## config.mk

```make
export PLATFORM = asap7
export DESIGN_NAME = mem_dump_streamer_flat
export DESIGN_NICKNAME = d
export VERILOG_FILES = /design/src/rtl/mem_dump_if.sv /design/src/rtl/mem_dump_streamer.sv /design/src/flat_wrapper.sv
export SDC_FILE = /design/constraint.sdc
export NUM_CORES = 1
export LEC_CHECK = 0
export ABC_AREA = 0
export BUFFER_PORTS_ARGS = -buffer_cell BUFx4_ASAP7_75t_R
export CORE_MARGIN = 3
export CORE_UTILIZATION = 55
export CORNER = BC
export CTS_CLUSTER_DIAMETER = 30
export CTS_CLUSTER_SIZE = 40
export DETAILED_ROUTE_END_ITERATION = 12
export GPL_TIMING_DRIVEN = 0
export PLACE_DENSITY = 0.94
export SYNTH_ARGS = -nofsm -noshare
export SYNTH_HDL_FRONTEND = slang
export SYNTH_SLANG_ARGS = --single-unit
```

## constraint.sdc

```tcl
# times in ps, capacitances in fF
create_clock -name clk -period 200 [get_ports clk]
set_input_delay 30 -clock clk [delete_from_list [all_inputs] [get_ports clk]]
set_output_delay 30 -clock clk [all_outputs]
set_load 0.5 [all_outputs]
```

## src/rtl/mem_dump_if.sv

```systemverilog
// Bus between mem_dump_streamer and its neighbours: debug command, memory read port, UART TX.
// The streamer connects to the slave modport; the debug/memory/TX side uses master.
interface mem_dump_if #(
  parameter int NB_DATA = 32,
  parameter int NB_ADDR = 8,
  parameter int NB_BYTE = 8
);
  logic               i_start;
  logic [NB_ADDR-1:0] i_base_addr;
  logic [NB_ADDR-1:0] i_word_count;
  logic [NB_ADDR-1:0] o_mem_addr;
  logic [NB_DATA-1:0] i_mem_data;
  logic [NB_BYTE-1:0] o_tx_data;
  logic               o_tx_start;
  logic               i_tx_done;
  logic               o_busy;
  logic               o_done;

  modport slave (
    input  i_start, i_base_addr, i_word_count, i_mem_data, i_tx_done,
    output o_mem_addr, o_tx_data, o_tx_start, o_busy, o_done
  );

  modport master (
    output i_start, i_base_addr, i_word_count, i_mem_data, i_tx_done,
    input  o_mem_addr, o_tx_data, o_tx_start, o_busy, o_done
  );
endinterface

```

## src/rtl/mem_dump_streamer.sv

```systemverilog
// Streams 32-bit memory words to the UART TX one byte at a time, MSB first.
// Optional trailing checksum byte when DUMP_CHECKSUM_EN is defined.
module mem_dump_streamer #(
  parameter int NB_DATA = 32,
  parameter int NB_ADDR = 8,
  parameter int NB_BYTE = 8
) (
  input  logic       clk,
  input  logic       i_rst_n,
  mem_dump_if.slave  bus,
  output logic [2:0] o_state
);

  localparam logic [2:0] ST_IDLE  = 3'd0;
  localparam logic [2:0] ST_LATCH = 3'd1;
  localparam logic [2:0] ST_SEND  = 3'd2;
  localparam logic [2:0] ST_WAIT  = 3'd3;
  localparam logic [2:0] ST_ADV   = 3'd4;
  localparam logic [2:0] ST_DONE  = 3'd5;
`ifdef DUMP_CHECKSUM_EN
  localparam logic [2:0] ST_CSUM  = 3'd6;
  localparam logic [2:0] ST_LAST  = ST_CSUM;
`else
  localparam logic [2:0] ST_LAST  = ST_DONE;
`endif

  logic [2:0]         state_q, state_d;
  logic [NB_ADDR-1:0] addr_q, addr_d;
  logic [NB_ADDR-1:0] rem_q, rem_d;
  logic [NB_DATA-1:0] word_q, word_d;
  logic [1:0]         idx_q, idx_d;
  logic [NB_BYTE-1:0] cur_byte;
`ifdef DUMP_CHECKSUM_EN
  logic [NB_BYTE-1:0] sum_q, sum_d;
  logic               csum_q, csum_d;
`endif

  always_comb begin
    cur_byte = word_q[31:24];
    case (idx_q)
      2'd0: cur_byte = word_q[31:24];
      2'd1: cur_byte = word_q[23:16];
      2'd2: cur_byte = word_q[15:8];
      default: cur_byte = word_q[7:0];
    endcase
  end

  // TX handshake: o_tx_start pulses for the single SEND cycle with o_tx_data valid;
  // o_tx_data holds until the transmitter answers with a one-cycle i_tx_done in WAIT.
  always_comb begin
    state_d = state_q;
    addr_d  = addr_q;
    rem_d   = rem_q;
    word_d  = word_q;
    idx_d   = idx_q;
`ifdef DUMP_CHECKSUM_EN
    sum_d   = sum_q;
    csum_d  = csum_q;
`endif
    case (state_q)
      ST_IDLE: begin
        if (bus.i_start) begin
          addr_d  = bus.i_base_addr;
          rem_d   = bus.i_word_count;
`ifdef DUMP_CHECKSUM_EN
          sum_d   = '0;
          csum_d  = 1'b0;
`endif
          state_d = (bus.i_word_count == '0) ? ST_LAST : ST_LATCH;
        end
      end
      ST_LATCH: begin
        word_d  = bus.i_mem_data;
        idx_d   = 2'd0;
        state_d = ST_SEND;
      end
      ST_SEND: begin
`ifdef DUMP_CHECKSUM_EN
        if (!csum_q) sum_d = sum_q + cur_byte;
`endif
        state_d = ST_WAIT;
      end
      ST_WAIT: begin
        if (bus.i_tx_done) state_d = ST_ADV;
      end
      ST_ADV: begin
`ifdef DUMP_CHECKSUM_EN
        if (csum_q) begin
          state_d = ST_DONE;
        end else
`endif
        if (idx_q != 2'd3) begin
          idx_d   = idx_q + 2'd1;
          state_d = ST_SEND;
        end else begin
          rem_d   = rem_q - NB_ADDR'(1);
          addr_d  = addr_q + NB_ADDR'(4);
          state_d = (rem_q == NB_ADDR'(1)) ? ST_LAST : ST_LATCH;
        end
      end
`ifdef DUMP_CHECKSUM_EN
      // The checksum rides through SEND/WAIT/ADV as a one-byte pseudo word.
      ST_CSUM: begin
        word_d  = {sum_q, 24'd0};
        idx_d   = 2'd0;
        csum_d  = 1'b1;
        state_d = ST_SEND;
      end
`endif
      ST_DONE: state_d = ST_IDLE;
      default: state_d = ST_IDLE;
    endcase
  end

  always_ff @(posedge clk) begin
    if (!i_rst_n) begin
      state_q <= ST_IDLE;
      addr_q  <= '0;
      rem_q   <= '0;
      word_q  <= '0;
      idx_q   <= '0;
`ifdef DUMP_CHECKSUM_EN
      sum_q   <= '0;
      csum_q  <= 1'b0;
`endif
    end else begin
      state_q <= state_d;
      addr_q  <= addr_d;
      rem_q   <= rem_d;
      word_q  <= word_d;
      idx_q   <= idx_d;
`ifdef DUMP_CHECKSUM_EN
      sum_q   <= sum_d;
      csum_q  <= csum_d;
`endif
    end
  end

  assign bus.o_mem_addr = addr_q;
  assign bus.o_tx_data  = cur_byte;
  assign bus.o_tx_start = (state_q == ST_SEND);
  assign bus.o_busy     = (state_q != ST_IDLE);
  assign bus.o_done     = (state_q == ST_DONE);
  assign o_state        = state_q;

endmodule

```

## src/flat_wrapper.sv

```systemverilog
// flat-port wrapper written by rule: the top's interface ports become plain ports
module mem_dump_streamer_flat 
#(
  parameter int NB_DATA = 32,
  parameter int NB_ADDR = 8,
  parameter int NB_BYTE = 8
)
  (clk, i_rst_n, o_state, bus_i_start, bus_i_base_addr, bus_i_word_count, bus_i_mem_data, bus_i_tx_done, bus_o_mem_addr, bus_o_tx_data, bus_o_tx_start, bus_o_busy, bus_o_done);
  mem_dump_if #(.NB_DATA(NB_DATA), .NB_ADDR(NB_ADDR), .NB_BYTE(NB_BYTE)) bus_i ();
  input  logic clk;
  input  logic i_rst_n;
  output logic [2:0] o_state;
  input wire logic [$bits(bus_i.i_start)-1:0] bus_i_start;
  input wire logic [$bits(bus_i.i_base_addr)-1:0] bus_i_base_addr;
  input wire logic [$bits(bus_i.i_word_count)-1:0] bus_i_word_count;
  input wire logic [$bits(bus_i.i_mem_data)-1:0] bus_i_mem_data;
  input wire logic [$bits(bus_i.i_tx_done)-1:0] bus_i_tx_done;
  output wire logic [$bits(bus_i.o_mem_addr)-1:0] bus_o_mem_addr;
  output wire logic [$bits(bus_i.o_tx_data)-1:0] bus_o_tx_data;
  output wire logic [$bits(bus_i.o_tx_start)-1:0] bus_o_tx_start;
  output wire logic [$bits(bus_i.o_busy)-1:0] bus_o_busy;
  output wire logic [$bits(bus_i.o_done)-1:0] bus_o_done;
  assign bus_i.i_start = bus_i_start;
  assign bus_i.i_base_addr = bus_i_base_addr;
  assign bus_i.i_word_count = bus_i_word_count;
  assign bus_i.i_mem_data = bus_i_mem_data;
  assign bus_i.i_tx_done = bus_i_tx_done;
  assign bus_o_mem_addr = bus_i.o_mem_addr;
  assign bus_o_tx_data = bus_i.o_tx_data;
  assign bus_o_tx_start = bus_i.o_tx_start;
  assign bus_o_busy = bus_i.o_busy;
  assign bus_o_done = bus_i.o_done;
  mem_dump_streamer #(.NB_DATA(NB_DATA), .NB_ADDR(NB_ADDR), .NB_BYTE(NB_BYTE)) u_core (.clk(clk), .i_rst_n(i_rst_n), .bus(bus_i), .o_state(o_state));
endmodule
```

==> run metrics, run 1 <==
CTS Buf Count 5; Final Hold Slack 6.50 ps; Final nets 478; die height 14.8 um; row cnt 31; clock latency on the worst-skew pair 45 ps; First DRT Iteration DRCs 113; starting density of the core 57.9%; I/O pins 74; Power Density 30600 nW/um^2; Mapped Area 42.2 um^2; hold path endpoint u_core.word_q[20]; count leader, synth DFFHQNx1; Layout area overhead 30.7%; Fmax achieved 4620 MHz; RSZ-0062 raised after global routing yes; min cycle time layout 217 ps; Lkg Pwr 0.0396 uW; Sum Neg Setup Slack -125 ps; M4 Wirelength 164 um; CTS Sinks 53; Async SR Flop Fraction 0%; Core Area 72.8 um^2; I/O Buffers 73; DRC errors left 0; CTS Hold Bufs 0; Final Max Slew Viols 0; TritonCTS clock tree done; failing checks negative setup slack; worst reg2reg path startpoint u_core.idx_q[0]; Die X-Extent 14.8 um; run status finished, violations left; CP max FO 7; critical path class register to primary output; Worst Setup Slack, final -16.5 ps; Routed Wire Length 1210 um; leading area contributor after synthesis DFFHQNx1; Top Metal Used M5; share of cells above drive strength 1 52.0%; top post-synthesis cells by count DFFHQNx1 (53), OA211x2 (51), NAND2x1 (38); Worst VDD drop 0.00777 V; Max Cap Violations 0; Die Area 218 um^2; global placer's final weighted congestion 0.554; GRT Util Overall 6.38%; Synth area leaders DFFHQNx1 (37%), OA211x2 (14%), NAND2x1 (7.9%); DRT antenna net count 0; post-synthesis sequential area ratio 36.7%; Distinct cells, synth 30; largest net degree at the start of global routing 20; post-DR wirelength/cell 2.47 um; Least-Margin Pin Slew 62.1 ps; Fill cells 337; Via Count 3655; ANT cells 0; R2R cell count 7; share of Yosys cell area claimed by the top area cell type 36.7%; final setup vio count 8; Hold Path Stages 2; Root Driver BUFx2; Avg Inst Size Synth 0.126 um^2; R2R Path End u_core.rem_q[7]; WL M3 583 um; H-tree depth 2; CP Capture Type primary output; Hold/Removal Path Class primary input to register; router iterations before antenna repair 4; deepest clock path buffer count 2; hold path start bus_i_mem_data[20]; period utilization 108%; final HPWL from detailed placement 899 um; CP Launch Type register; number of synthesized register bits 53; clk slew on worst S/H paths 40 ps; clk_skew 4.10 ps; Mapped Cells 335; Rel. slew slack 80.6%; Worst Path Required 170 ps; CP arrival 187 ps; vias in the first global route 3324; Vias/cell 7.47; first-pass GRT wire length 1770 um; M2 Wirelength 378 um; final hold vios 0; ys flop type DFFHQNx1; YS warnings 1; FF-to-FF setup slack 9 ps; Syn Nets 387; total gr overflow 0
[registers in the layout, indices dropped and copies added, names as in the netlist]
register,cells
u_core.o_state,3
u_core.word_q,32
u_core.idx_q,2
u_core.rem_q,8
u_core.bus.o_mem_addr,8
[report_power, final]
| group | total [uW] | switching (uW) | internal [uW] |
|---|---|---|---|
| Combinational | 752 | 339 | 414 |
| Clock | 312 | 138 | 174 |
| Sequential | 624 | 73.8 | 550 |
| Total | 1690 | 550 | 1140 |
[cell usage in the layout (no fill, tap or decap), drive strengths merged, types with 11 or more instances in the layout]
cell    instances
AND3           11
AO21           25
BUF           118
DFFHQN         53
INV            30
NAND2          39
OA21           18
OA211          51
OAI21          13
OR2            18
[cell type report]
class	instances	area, um^2	area share, %
multi-input cells	226	23.2	42.1
flip-flops and latches	53	15.5	28.0
repair buffers	85	8.82	16.0
plain buffers	25	3.08	5.58
well taps	62	1.81	3.28
inverters	30	1.41	2.57
clock buffers	8	1.31	2.38
[routing by layer]
layer	track usage, %	up-vias
M1	-	1378
M2	12.7	1914
M3	13.0	300
M4	2.68	63
M5	2.67	0
M6	0	0
M7	0	-
[how the worst max path moves through the flow]
stage | start | to | slack [ps] | cells past startpoint
4_1_cts | u_core.idx_q[0] | bus_o_tx_data[3] | -16 | 6
2_1_floorplan | u_core.rem_q[1] | u_core.rem_q[7] | 34 | 4
3_3_place_gp | u_core.idx_q[1] | bus_o_tx_data[3] | 7 | 5
6_report | u_core.idx_q[0] | bus_o_tx_data[1] | -17 | 6
3_5_place_dp | u_core.idx_q[1] | bus_o_tx_data[7] | 8 | 5
5_1_grt | u_core.idx_q[0] | bus_o_tx_data[2] | -22 | 6
[cell families (layout without fill, tap and decap cells)]
group	after synthesis	after routing	synth area share, %
buf+inv	56	148	8.85
xor+xnor	1	1	0.380
simple gates	105	105	22.9
compound gates	120	120	31.2
flops	53	53	36.7
[critical path, stage by stage (launching register included)]
cell and delay (ps):
DFFHQNx1 44, BUFx6f 18, BUFx12f 16, NAND2x2 6, OA211x2 26, AO21x1 18
BUFx4f 13
[metrics by stage]
stage	util [%]	area, um^2	instances	power [uW]	setup WS, ps
after detailed placement	70.7	51.4	470	1330	7.77
after global placement	70.7	51.4	470	1320	6.97
after floorplan	-	42.2	335	1150	33.6
after global routing	75.7	55.1	489	1730	-22.0
final	75.7	55.1	489	1690	-16.5
after CTS	74.5	54.2	484	1650	-15.7
[what timing repair did]
item                       4_1_cts  5_1_grt
setup endpoints to repair       11       12
cloned                           2        0
setup buffers                    5        5
gates resized for setup         30        9
pin swaps                        8        6
Power figures use the tool's default switching activity.
==> run 2: changes to the inputs <==
--- a/config.mk
+++ b/config.mk
@@ -7,6 +7,7 @@
 export LEC_CHECK = 0
 export ABC_AREA = 0
 export BUFFER_PORTS_ARGS = -buffer_cell BUFx4_ASAP7_75t_R
+export CORE_ASPECT_RATIO = 0.6
 export CORE_MARGIN = 3
 export CORE_UTILIZATION = 55
 export CORNER = BC
==> run 2 against run 1 <==
The run still ends with negative setup slack unresolved. Via count is 0.93% higher. Clock-buffer cell count is 2 lower. Wire length is essentially flat. Sequential power shrank 0.6%. Register-to-register slack worse by 3 ps. Global-route usage is essentially flat. Non-clock buffer count decreased by 3. Sequential share of layout area grew 0.76 points. Power is 5.3% lower. Largest power group unchanged.
==> run metrics, run 2 (synthesis gave the netlist of run 1 again) <==
Rel. slew slack 80.0%; clock latency on the worst-skew pair 45 ps; Buf+Inv Stages, Crit Path 3; R2R cell count 7; clk slew on worst S/H paths 23 ps; Die X-Extent 17.3 um; CTS Buf Count 5; most common cell after layout, fill and taps aside BUFx4; utilization after layout 73.7%; Worst VDD drop 0.0124 V; Fill cells 348; final setup vio count 8; M4 usage 3.27%; Largest register FFs 32; Via Count 3689; worst reg2reg path startpoint u_core.idx_q[0]; final HPWL from detailed placement 929 um; Layout area overhead 27.2%; ANT cells 0; Crit path depth 6; I/O pins 74; Final nets 475; CP Capture Type primary output; global placer's final weighted congestion 0.589; period utilization 107%; Final Max Slew Viols 0; critical path class register to primary output; TritonCTS clock tree done; DRC errors left 0; deepest clock path buffer count 2; total power 1600 uW; largest net degree at the start of global routing 20; crit path capture bus_o_tx_data[4]; crit path max-delay cell type DFFHQNx1; router iterations before antenna repair 4; Hold/Removal Path Class primary input to register; I/O Buffers 73; Root Driver BUFx4; CTS Hold Bufs 0; CP max FO 6; CP arrival 185 ps; Worst Setup Slack, final -14.6 ps; M4 Wirelength 204 um; Largest Register u_core.word_q; Worst Path Required 170 ps; RSZ-0062 raised after global routing yes; min cycle time layout 215 ps; GRT Util Overall 6.36%; row cnt 24; post-DR wirelength/cell 2.57 um; CP Launch Type register; Power Density 29800 nW/um^2; Vias/cell 7.82; Final Hold Slack 8.00 ps; starting density of the core 57.9%; CP cell instances BUFx6f > BUFx12f > NAND2x1 > OA211x2 > AO21x1 > BUFx4f; Least-Margin Pin Slew 63.9 ps; Lkg Pwr 0.0381 uW; die height 12.8 um; Max Cap Violations 0; CP delay by family, top compound AO/OA/AOI/OAI gates; share of cells above drive strength 1 50.9%; most frequent cells in the layout BUFx4 (70), DFFHQNx1 (53), OA211x2 (51); Die Area 221 um^2; R2R Path End u_core.rem_q[6]; Fmax achieved 4660 MHz; Routed Wire Length 1210 um; clk_skew 3.35 ps; final hold vios 0; CTS Sinks 53; gr busiest metal M2; M2 Wirelength 422 um; Core Area 72.8 um^2; total gr overflow 0; GR Util M3 10.9%; H-tree depth 2; Worst Setup SP u_core.idx_q[0]; vias in the first global route 3278; failing checks negative setup slack; FF-to-FF setup slack 6 ps; DRT antenna net count 0; WL M3 506 um; CP max stage delay 42 ps; First DRT Iteration DRCs 107; first-pass GRT wire length 1800 um; M2 global-route usage 14.6%; run status finished, violations left
-- run 2: layout make-up --
| type | instances | area (um^2) | area share (%) |
|---|---|---|---|
| sequential | 53 | 15.5 | 28.8 |
| clock inverter | 2 | 0.146 | 0.272 |
| tap | 48 | 1.40 | 2.61 |
| buffer | 25 | 2.93 | 5.46 |
| inverter | 30 | 1.40 | 2.61 |
| timing repair buffer | 82 | 8.47 | 15.8 |
| multi-input combinational | 226 | 23.1 | 43.1 |
| clock buffer | 6 | 0.744 | 1.39 |
-- run 2: what timing repair did --
action                     in CTS  in global routing
cloned                          1                  0
resized for setup              26                  7
setup endpoints to repair      11                 12
setup buffers                   3                  5
pin swaps                       6                  4
-- run 2: worst min path at each step --
stage	slack, ps	cells after the start	to	from
final	8	2	u_core.word_q[21]	bus_i_mem_data[21]
after global placement	51	2	u_core.word_q[3]	u_core.word_q[3]
after detailed placement	51	2	u_core.word_q[6]	u_core.word_q[6]
after floorplan	41	1	u_core.bus.o_mem_addr[0]	bus_i_base_addr[0]
after CTS	8	2	u_core.bus.o_mem_addr[1]	bus_i_base_addr[1]
after global routing	6	2	u_core.word_q[21]	bus_i_mem_data[21]
-- run 2: worst reg2reg max path: cells and delay by family, from the launching register on --
kind | cells | stage delay, ps
and+or+nand+nor | 1 | 28
DFF | 1 | 40
AOI/OAI and AO/OA | 3 | 60
buffers and inverters | 3 | 61
-- run 2: where the power goes --
part | leakage (uW) | internal [uW] | switching, uW
combinational | 0.0288 | 402 | 340
sequential | 0.00862 | 549 | 70.7
clock | 0.000707 | 99.8 | 137
-- run 2: stage by stage --
stage | instances | cell area, um^2 | setup WS (ps) | setup TNS [ps]
2_1_floorplan | 335 | 42.2 | 33.6 | 0
3_3_place_gp | 456 | 51.0 | 10.2 | 0
3_5_place_dp | 456 | 51.0 | 10.1 | 0
4_1_cts | 467 | 52.9 | -15.2 | -110
5_1_grt | 472 | 53.6 | -20.2 | -156
6_report | 472 | 53.6 | -14.6 | -108
-- run 2: layer usage --
metal	up-vias	part of all wire (%)
M1	1372	-
M2	1892	35
M3	357	42
M4	68	17
M5	0	6.4
M6	0	0
M7	-	0
==> run 3: changes to the inputs <==
--- a/config.mk
+++ b/config.mk
@@ -9,13 +9,14 @@
 export BUFFER_PORTS_ARGS = -buffer_cell BUFx4_ASAP7_75t_R
 export CORE_ASPECT_RATIO = 0.6
 export CORE_MARGIN = 3
-export CORE_UTILIZATION = 55
+export CORE_UTILIZATION = 59
 export CORNER = BC
 export CTS_CLUSTER_DIAMETER = 30
 export CTS_CLUSTER_SIZE = 40
 export DETAILED_ROUTE_END_ITERATION = 12
 export GPL_TIMING_DRIVEN = 0
-export PLACE_DENSITY = 0.94
+export HOLD_SLACK_MARGIN = 12.0
+export PLACE_DENSITY = 0.95
 export SYNTH_ARGS = -nofsm -noshare
 export SYNTH_HDL_FRONTEND = slang
 export SYNTH_SLANG_ARGS = --single-unit
==> constraint.sdc (replaced) <==
# times in ps, capacitances in fF
create_clock -name clk -period 260 [get_ports clk]
set_input_delay 39 -clock clk [delete_from_list [all_inputs] [get_ports clk]]
set_output_delay 39 -clock clk [all_outputs]
set_load 0.5 [all_outputs]
==> run 3 against run 2 <==
The run now ends clean. Critical endpoint is now bus_o_tx_data[3]. Flip-flop and latch count stayed put. Combinational power is 27% lower. Via count is 1.2% lower.
==> run metrics, run 3 (synthesis gave the netlist of run 1 again) <==
run status completed; Core Area 67.4 um^2; Worst VDD drop 0.0166 V; TritonCTS clock tree done; Vias/cell 7.90; GRT Util Overall 6.50%; Final nets 467; Layout area overhead 22.5%; CTS Hold Bufs 0; RSZ-0062 raised after global routing no; Routed Wire Length 1170 um; min cycle time layout 253 ps; Largest Register u_core.word_q; Crit path depth 5; Buf+Inv Stages, Crit Path 3; Fmax achieved 3940 MHz; clk slew on worst S/H paths 22 ps; I/O pins 74; utilization after layout 76.6%; clock latency on the worst-skew pair 45 ps; DRC errors left 0; CP max stage delay 47 ps; DRT antenna net count 0; post-DR wirelength/cell 2.53 um; Hold Path Stages 2; Hold/Removal Path Class primary input to register; hold path start bus_i_mem_data[8]; Fill cells 343; first-pass GRT wire length 1770 um; FF-to-FF setup slack 80 ps; final setup vio count 0; worst reg2reg path startpoint u_core.o_state[2]; final hold vios 0; CP delay by family, top buffers and inverters; row cnt 23; postcts setup bufs 0; fin area 51.7 um^2; Power Density 22700 nW/um^2; CP cell instances BUFx2 > INVx1 > OA211x2 > AO21x1 > BUFx4; Via Count 3644; Root Driver BUFx4; Rel. slew slack 76.1%; First DRT Iteration DRCs 138; hold path endpoint u_core.word_q[8]; Largest register FFs 32; CP max FO 10; period utilization 97.5%; Placed Cells incl. Taps 454; CP arrival 215 ps; R2R Path End u_core.word_q[4]; H-tree depth 2; Final Max Slew Viols 0; I/O Buffers 73; crit path max-delay cell type DFFHQNx1; critical path class register to primary output; DP Area 51.0 um^2; router iterations before antenna repair 4; CP Launch Type register; Die X-Extent 16.9 um; most frequent cells in the layout BUFx4 (78), DFFHQNx1 (53), OA211x2 (51); deepest clock path buffer count 2; clk_skew 2.75 ps; ANT cells 0; total gr overflow 0; Least-Margin Pin Slew 76.5 ps; Die Area 212 um^2; die height 12.5 um; Max Cap Violations 0; Lkg Pwr 0.0347 uW; Worst Path Required 221 ps; vias in the first global route 3322; share of cells above drive strength 1 48.9%; largest net degree at the start of global routing 15; Sum Neg Setup Slack 0 ps; CTS Buf Count 5; final HPWL from detailed placement 934 um; post-route non-filler standard cell count 461; most common cell after layout, fill and taps aside BUFx4; post-CTS sizing 0; global placer's final weighted congestion 0.590; CP Capture Type primary output; starting density of the core 62.6%; R2R cell count 4; CTS Sinks 53
-- run 3: cell types whose count changed in the layout (fill, tap and decap cells not counted), sizes merged --
cell and change:
INV -2, BUF -7
-- run 3: how the worst max path moves through the flow --
| stage | startpoint | end | slack [ps] |
|---|---|---|---|
| floorplan | u_core.idx_q[1] | bus_o_tx_data[0] | 91 |
| global placement | u_core.idx_q[1] | bus_o_tx_data[3] | 58 |
| detailed placement | u_core.idx_q[1] | bus_o_tx_data[3] | 58 |
| CTS | u_core.idx_q[1] | bus_o_tx_data[3] | 8 |
| global route | u_core.idx_q[1] | bus_o_tx_data[3] | 2 |
| finish | u_core.idx_q[1] | bus_o_tx_data[3] | 7 |
-- run 3: final cells by class --
| cell class | count | area [um^2] | area share [%] |
|---|---|---|---|
| multi-input combinational | 226 | 23.0 | 44.5 |
| sequential | 53 | 15.5 | 29.9 |
| timing repair buffer | 73 | 7.45 | 14.4 |
| buffer | 26 | 2.38 | 4.60 |
| inverter | 30 | 1.36 | 2.62 |
| tap | 46 | 1.34 | 2.60 |
| clock buffer | 7 | 0.700 | 1.35 |
-- run 3: where the power goes --
part           leakage [uW]  internal [uW]  switching [uW]
Combinational        0.0256            289             250
Clock              0.000511           60.8            97.8
Sequential          0.00862            422            54.6
Total                0.0347            772             403
-- run 3: through the flow --
stage | total power, uW | worst slack (ps) | hold slack, ps
final | 1170 | 6.50 | 17.1
after global routing | 1210 | 1.78 | 15.4
after CTS | 1170 | 8.15 | 17.2
after detailed placement | 1020 | 58.3 | 51.3
after global placement | 1020 | 58.2 | 51.0
after floorplan | 886 | 90.6 | 49.9
-- run 3: metal layers --
layer  global-route usage (%)  vias to the layer above  wire [um]
M3                       10.5                      372        470
M1                          -                     1355          -
M6                          0                        0          0
M4                       3.71                       73        212
M2                       14.6                     1844        384
M7                          0                        -          0
M5                       3.43                        0         98
